File: src/rtl/sregister_uni.sv
// Parametrised universal shift register: parallel load, left/right shift with
// enable, shift counter with frame-done pulse. Optional rotate via SREG_ROTATE_EN.
module sregister_uni #(
  parameter int           N         = 8,
  parameter logic [N-1:0] RESET_VAL = '0,
  parameter int           CW        = $clog2(N)
) (
  input  logic          clk,
  input  logic          reset,
  input  logic          load,
  input  logic [N-1:0]  d,
  input  logic          en,
  input  logic          dir,
  input  logic          sin,
  input  logic          rot,
  output logic [N-1:0]  q,
  output logic          sout,
  output logic [CW-1:0] cnt,
  output logic          done
);

  localparam logic [CW-1:0] LAST = CW'(N - 1);

  logic in_bit;

  // sout is always the bit the next shift will push out.
  assign sout = dir ? q[0] : q[N-1];

`ifdef SREG_ROTATE_EN
  assign in_bit = rot ? sout : sin;
`else
  logic unused_rot;
  assign unused_rot = rot;
  assign in_bit     = sin;
`endif

  always_ff @(posedge clk or posedge reset) begin
    if (reset) begin
      q    <= RESET_VAL;
      cnt  <= '0;
      done <= 1'b0;
    end else if (load) begin
      q    <= d;
      cnt  <= '0;
      done <= 1'b0;
    end else if (en) begin
      q <= dir ? {in_bit, q[N-1:1]} : {q[N-2:0], in_bit};
      // Frame ends on the Nth shift; counter restarts with no idle cycle.
      if (cnt == LAST) begin
        cnt  <= '0;
        done <= 1'b1;
      end else begin
        cnt  <= cnt + 1'b1;
        done <= 1'b0;
      end
    end else begin
      done <= 1'b0;
    end
  end

endmodule

File: config.mk
export PLATFORM = ihp-sg13g2
export DESIGN_NAME = sregister_uni
export DESIGN_NICKNAME = d
export VERILOG_FILES = /design/src/rtl/sregister_uni.sv
export SDC_FILE = /design/constraint.sdc
export NUM_CORES = 1
export LEC_CHECK = 0
export BUFFER_PORTS_ARGS = -buffer_cell sg13g2_buf_2
export CAP_MARGIN = 20
export CORE_UTILIZATION = 30
export CTS_CLUSTER_SIZE = 6
export DETAILED_ROUTE_END_ITERATION = 10
export PLACE_DENSITY = 0.63
export SLEW_MARGIN = 0
export SYNTH_ARGS = -nofsm -noshare
export SYNTH_HDL_FRONTEND = slang
export SYNTH_SLANG_ARGS = --single-unit
export TNS_END_PERCENT = 50
File: constraint.sdc
create_clock -name clk -period 0.8 [get_ports clk]
set_input_delay 0.04 -clock clk [delete_from_list [all_inputs] [get_ports clk]]
set_output_delay 0.04 -clock clk [all_outputs]
set_load 0.01 [all_outputs]
Word level (Yosys, flattened, before mapping)
Index checks and enable logic that the tools add are counted.

Register bits after elaboration: 12. Bits in read-only memories: 0. RAM bits: 0. Latch bits: 0. Memories: 0. Bits of input ports: 15. Output and inout port bits: 13.

Divide/modulo/power cells: 0. Shift-type cells: 0. Mux-type cells: 10. $mul: 0. Order comparisons: 0. $add $sub $neg: 1. Reduce and logical (&&, ||, !) cells: 1. Equal/unequal tests: 1. Bitwise gates (word level): 0.

Operator list (count): $mux 8 (3); $mux 3 (3); $mux 1 (4); $add 3x1->3 const B (1); $eq 3x3->1 const B (1); $reduce_bool 2->1 (1).

Longest topological paths before layout
Gate-level depths: netlist of run 1.

Word-level depth: 4. Mapped depth: 4.

Least setup slack after synthesis of run 1
No wires, ideal clock.

Path type: reg-to-reg. From: reg q[1]. To: reg q[2]. Period minus slack after synthesis: 646 ps. Slack: 154 ps. Library setup time: 122 ps. Path buffers: 0. Arrival: 525 ps. Cell stages (with the launch flop): 4. Path through: dfrbpq_1 > mux2_1 > mux2_1 > mux2_1.

Cells in the longest elaborated chain, start to end: 3.

Ends and longest elaborated chain: start: declaration (line 16) `output logic [N-1:0] q,`; start signal: assignment (line 47) `q <= dir ? {in_bit, q[N-1:1]} : {q[N-2:0], in_bit};`; $mux 8 (line 47); $mux 8 (line 46) `end else if (en) begin`; $mux 8 (line 42) `end else if (load) begin`.

No other way between the ends. The select of a mux whose other input is x is not followed. A chain may end at the register's enable or synchronous reset.

Final worst setup path of run 1
From: reg q[6]. To: reg q[7].

Same word-level chain as after synthesis.

==> results of run 1 <==
==> area by class of cell <==
| type | count | area share, % |
|---|---|---|
| flip-flops and latches | 12 | 39.5 |
| multi-input cells | 34 | 36.7 |
| repair buffers | 30 | 21.2 |
| inverters | 2 | 0.732 |
| clock buffers | 3 | 1.83 |
==> per-stage QoR <==
step | setup WS, ns | total power (uW) | util [%] | area [sq um]
finish | 0.110 | 1370 | 38.8 | 1490
global route | 0.0680 | 1440 | 38.8 | 1490
CTS | 0.102 | 1390 | 38.8 | 1490
detailed placement | 0.0934 | 1200 | 38.1 | 1460
global placement | 0.0935 | 1190 | 38.1 | 1460
floorplan | 0.154 | 1090 | - | 1220
==> power by group through the flow <==
stage | clock, uW | sequential, uW | combinational, uW
after floorplan | 0 | 927 | 162
after global placement | 0 | 923 | 268
after detailed placement | 0 | 926 | 271
after CTS | 206 | 911 | 274
after global routing | 231 | 917 | 292
final | 194 | 910 | 268
==> cell usage after synthesis <==
master    instances  area [sq um]
mux2_1           24           435
nand2_1           1          7.26
buf_1             1          7.26
xor2_1            1          14.5
dfrbpq_1         12           588
buf_16            1          45.4
inv_1             2          10.9
xnor2_1           2          29.0
mux2_2            1          20.0
nor3_1            1          9.07
buf_8             1          23.6
nand3_1           1          9.07
nor2_1            3          21.8
==> metal layers <==
metal	part of all wire, %	up-vias	GRT usage (%)
Metal3	48	0	6.09
Metal1	-	251	-
Metal4	0	0	0
Metal2	52	191	8.32
Metal5	0	-	0
==> cell families (layout without fill, tap and decap cells) <==
family | count (synthesis) | in the layout | share of synthesized area, %
DFF | 12 | 12 | 48.1
buffers and inverters | 5 | 35 | 7.13
xor gates and xnor gates | 3 | 3 | 3.57
muxes | 25 | 25 | 37.3
and+or+nand+nor | 6 | 6 | 3.86
==> final timing paths <==
path                        start  endpoint
max                          q[6]      q[7]
min                          d[4]      q[4]
max reg2reg                  q[6]      q[7]
min reg2reg                cnt[2]      done
max in group asynchronous   reset    cnt[2]
min in group asynchronous   reset      q[2]
==> critical path, cell delays in order, from the launching register on <==
cell	delay, ns
dfrbpq_1	0.22
mux2_1	0.13
mux2_1	0.11
mux2_1	0.11
==> state kept, by name, indices dropped and copies added (netlist names) <==
register	cells
done	1
q	8
cnt	3
==> placed cells by master (no fill, tap or decap) <==
cell       n
buf_2     30
mux2_1    24
dfrbpq_1  12
nor2_1     3
buf_8      3
xnor2_1    2
inv_1      2
nand2_1    1
xor2_1     1
nand3_1    1
mux2_2     1
nor3_1     1
==> out/results.txt, run 1 <==
Status: complete, no violations
Syn Nets: 66
Critical Path AT: 0.75 ns
DR vias/cell: 5.46
Max-slew violations: 0
CTS root buffer: buf_2
Number of synthesis warnings: 1
Cts bufs inserted: 3
Largest net degree at the start of global routing: 9
Metal2 Routed Length: 1.17 mm
Number of H-tree levels: 1
Initial DRC Count: 42
CP Max Fanout: 4
CTS Hold Bufs: 0
Hold WS: 0.0526 ns
DIE AREA: 9760 sq um
Post-synthesis cell area: 1220 sq um
GR Overflow Total: 0
Clk_skew: 0.00673 ns
Total power density per cell area: 922 nW/um^2
Routed Antenna Nets: 0
Endpoints failing hold: 0
Maximum clock path buffer count: 2
Worst Hold Class: in -> reg
Tightest Pin Transition: 0.177 ns
IO Port Bufs: 26
Worst setup EP type: flip-flop
Post-Synthesis Cells: 51
Switching share of power: 18.4%
TritonRoute pass-1 iters: 2
Die Wd: 98.8 um
Max IR drop VDD: 2.83 mV
Kind of critical path: reg -> reg
Placed Instances: 78
Max-fanout violation count: 0
Clock Pin Slew Worst Setup and Hold Paths: 0.07 ns
Fin crit period: 0.690 ns
Total track usage: 3.54%
Post-DR wirelength/cell: 28.0 um
Clk pwr share: 14.1%
P_int: 1120 uW
Top-level port count: 28
Vias after detailed routing: 442
Slew margin rel.: 92.9%
ANT cells: 0
Drt total wl: 2.27 mm
# rows: 16
Vias in the first global route: 525
Post-CTS sizing: 0
Multi-input logic area: 546 sq um
Max Cap Viol: 0
Metal3 wire length: 1.10 mm
Number of fill cells: 254
Total setup buffers inserted after CTS: 0
TAP cells: 0
Sequential share of power: 66.3%
Reg2Reg Depth: 3
Share of cells above drive strength 1: 42.0%
Critical path launch point type: flip-flop
Worst-skew pair later-pin latency: 0.17 ns
Synth-to-layout area growth: 21.8%
Synth Register Bits: 12
Final cell count without fillers: 81
P_sw: 253 uW
RD Place Congestion: 0.488
First-pass GRT wire length: 3.53 mm
Number of remaining DRC errors: 0
Leak: 0.153 uW
Fmax achieved: 1.45 GHz
WP data required: 0.86 ns
RSZ-0062 raised after global routing: no
Initial Util: 31.9%
Sink Count: 12
Post-Syn Area per Cell: 23.9 sq um
Hold Path Depth: 2
FF/Latch Area: 588 sq um
Initial antenna violation count: 0
Unique masters post-synth: 13
Seq/Total Area, Yosys: 48.1%
Comb pwr share: 19.6%
Metal4 wire len: 0 um
Hpwl dp: 1.88 mm
Worst R2R Setup Slack: 0.11 ns
Die H: 98.8 um
Tcrit/Tclk final: 86.2%
TritonCTS clock tree: done
TNS Setup: 0 ns
Core Box Area: 3830 sq um
Layout net count: 98
Final count of negative-setup-slack endpoints: 0
(Power assumes the default switching activity.)
==> run 2: changes to the inputs <==
Settings changed: ABC_AREA from default to 1, CORE_AREA from default to 18 18 81 84, CORE_UTILIZATION 30 to default, DIE_AREA from default to 0 0 99 102.
==> out/results.txt, run 2 <==
First-pass GRT wire length: 4.02 mm
Final setup margin: 0.147 ns
Core Box Area: 4010 sq um
Top-level port count: 28
Pre-CTS setup slack: 0.149 ns
Synth top area share: 51.6%
Multi-input logic area: 479 sq um
Tightest Pin Transition: 0.187 ns
FF/Latch Area: 588 sq um
Clk_skew: 0.00336 ns
Reg2Reg Depth: 5
Initial antenna violation count: 0
TNS Setup: 0 ns
Final count of negative-setup-slack endpoints: 0
Slew margin rel.: 92.5%
Layout net count: 128
Top-count cell post-synth: nand2_1
Post-Syn Area per Cell: 14.4 sq um
ANT cells: 0
RR Startpoint: cnt[0]
Biggest registers after layout: q (8), cnt (3), done (1)
GR Overflow Total: 0
Kind of critical path: reg -> out
Metal2 Routed Length: 1.35 mm
Die Wd: 99 um
CP max stage delay: 0.22 ns
Number of remaining DRC errors: 0
TAP cells: 0
Initial Util: 28.4%
Initial DRC Count: 20
Tcrit/Tclk final: 81.7%
Max IR drop VDD: 3.48 mV
Unique masters post-synth: 15
Total track usage: 3.73%
TritonCTS clock tree: done
Fin crit period: 0.653 ns
Number of fill cells: 282
Total power density per cell area: 881 nW/um^2
Worst setup EP type: output port
DIE AREA: 10100 sq um
Post-Synthesis Cells: 79
Worst path slowest cell: dfrbpq_1
Worst Setup SP: q[7]
Biggest area consumer among synthesized cells: dfrbpq_1
Die H: 102 um
Metal3 wire length: 1.16 mm
Top Layer Used: Metal4
Number of H-tree levels: 1
Top cells by area, synth: dfrbpq_1 (52%), nand2_1 (16%), a22oi_1 (7.6%)
Cts bufs inserted: 3
Hpwl dp: 2.11 mm
Synth-to-layout area growth: 26.4%
Drt total wl: 2.54 mm
Seq/Total Area, Yosys: 51.6%
Synth Register Bits: 12
# rows: 17
Max-slew violations: 0
Endpoints failing hold: 0
Routed Antenna Nets: 0
Post-CTS sizing: 0
Fmax achieved: 1.53 GHz
CTS Hold Bufs: 0
TritonRoute pass-1 iters: 3
CP Max Fanout: 3
Vias after detailed routing: 562
Hold Path Depth: 3
CP cell instances: inv_1 > o21ai_1 > buf_2
CTS root buffer: buf_2
RD Place Congestion: 0.458
Total power: 1270 uW
DR vias/cell: 5.06
Vias in the first global route: 614
Maximum clock path buffer count: 2
Largest register FFs: 8
Number of synthesis warnings: 1
Leak: 0.163 uW
Post-synthesis cell area: 1140 sq um
Highest-count cells in the layout ignoring fill and taps: buf_2 (31), nand2_1 (25), dfrbpq_1 (12)
Syn Nets: 94
Hold path startpoint: d[0]
Share of cells above drive strength 1: 30.6%
WP data required: 0.76 ns
Largest net degree at the start of global routing: 9
Worst Hold Class: in -> reg
Critical path launch point type: flip-flop
Commonest non-fill, non-tap cell in the layout: buf_2
Metal4 wire len: 28 um
Total setup buffers inserted after CTS: 0
IO Port Bufs: 26
Top FF cell, synth: dfrbpq_1
Critical Path AT: 0.61 ns
Worst-skew pair later-pin latency: 0.17 ns
RSZ-0062 raised after global routing: no
Sink Count: 12
Max-fanout violation count: 0
Largest reg by FF count: q
Clock Pin Slew Worst Setup and Hold Paths: 0.07 ns
Post-DR wirelength/cell: 22.9 um
Max Cap Viol: 0
Synth top cells by count: nand2_1 (25), dfrbpq_1 (12), inv_1 (10)
Status: complete, no violations
-- run 2: final timing paths --
path                               end  slack (ns)
max in group asynchronous         q[2]        0.46
worst max register to register  cnt[2]        0.16
worst min register to register    done        0.31
min in group asynchronous         done        0.22
worst min-delay path              q[0]        0.07
worst max-delay path              sout        0.15
-- run 2: layout make-up --
cell class / count / area share (%)
inverters: 10 / 3.78
clock buffers: 3 / 1.89
repair buffers: 31 / 20.3
flip-flops and latches: 12 / 40.8
multi-input cells: 55 / 33.2
-- run 2: power breakdown --
group	total, uW	switching (uW)	internal (uW)
registers	883	26.2	857
logic	188	97.1	90.8
clock network	198	123	75.3
-- run 2: cell families (layout without fill, tap and decap cells) --
kind of cell | Yosys count | count (layout) | share of synthesized area (%)
and+or+nand+nor | 43 | 43 | 30.4
DFF | 12 | 12 | 51.6
buffers and inverters | 12 | 44 | 6.37
AOI/OAI and AO/OA | 11 | 11 | 10.0
muxes | 1 | 1 | 1.59
-- run 2: metal layers --
metal / track usage (%) / vias up
Metal3: 5.98 / 2
Metal2: 9.26 / 229
Metal4: 0 / 0
Metal5: 0 / -
Metal1: - / 331
-- run 2: metrics by stage --
step                      hold WS, ns  std cells  area, sq um  util (%)
after global routing           0.0628        111         1440      35.9
after global placement          0.243        108         1410      35.2
final                          0.0694        111         1440      35.9
after CTS                      0.0659        111         1440      35.9
after floorplan                 0.150         79         1140         -
after detailed placement        0.246        108         1410      35.2
-- run 2: critical path, delay by kind of cell, from the launching register on --
kind	cells	cell delay, ns
AOI/OAI and AO/OA	1	0.08
DFF	1	0.22
buffers and inverters	2	0.15
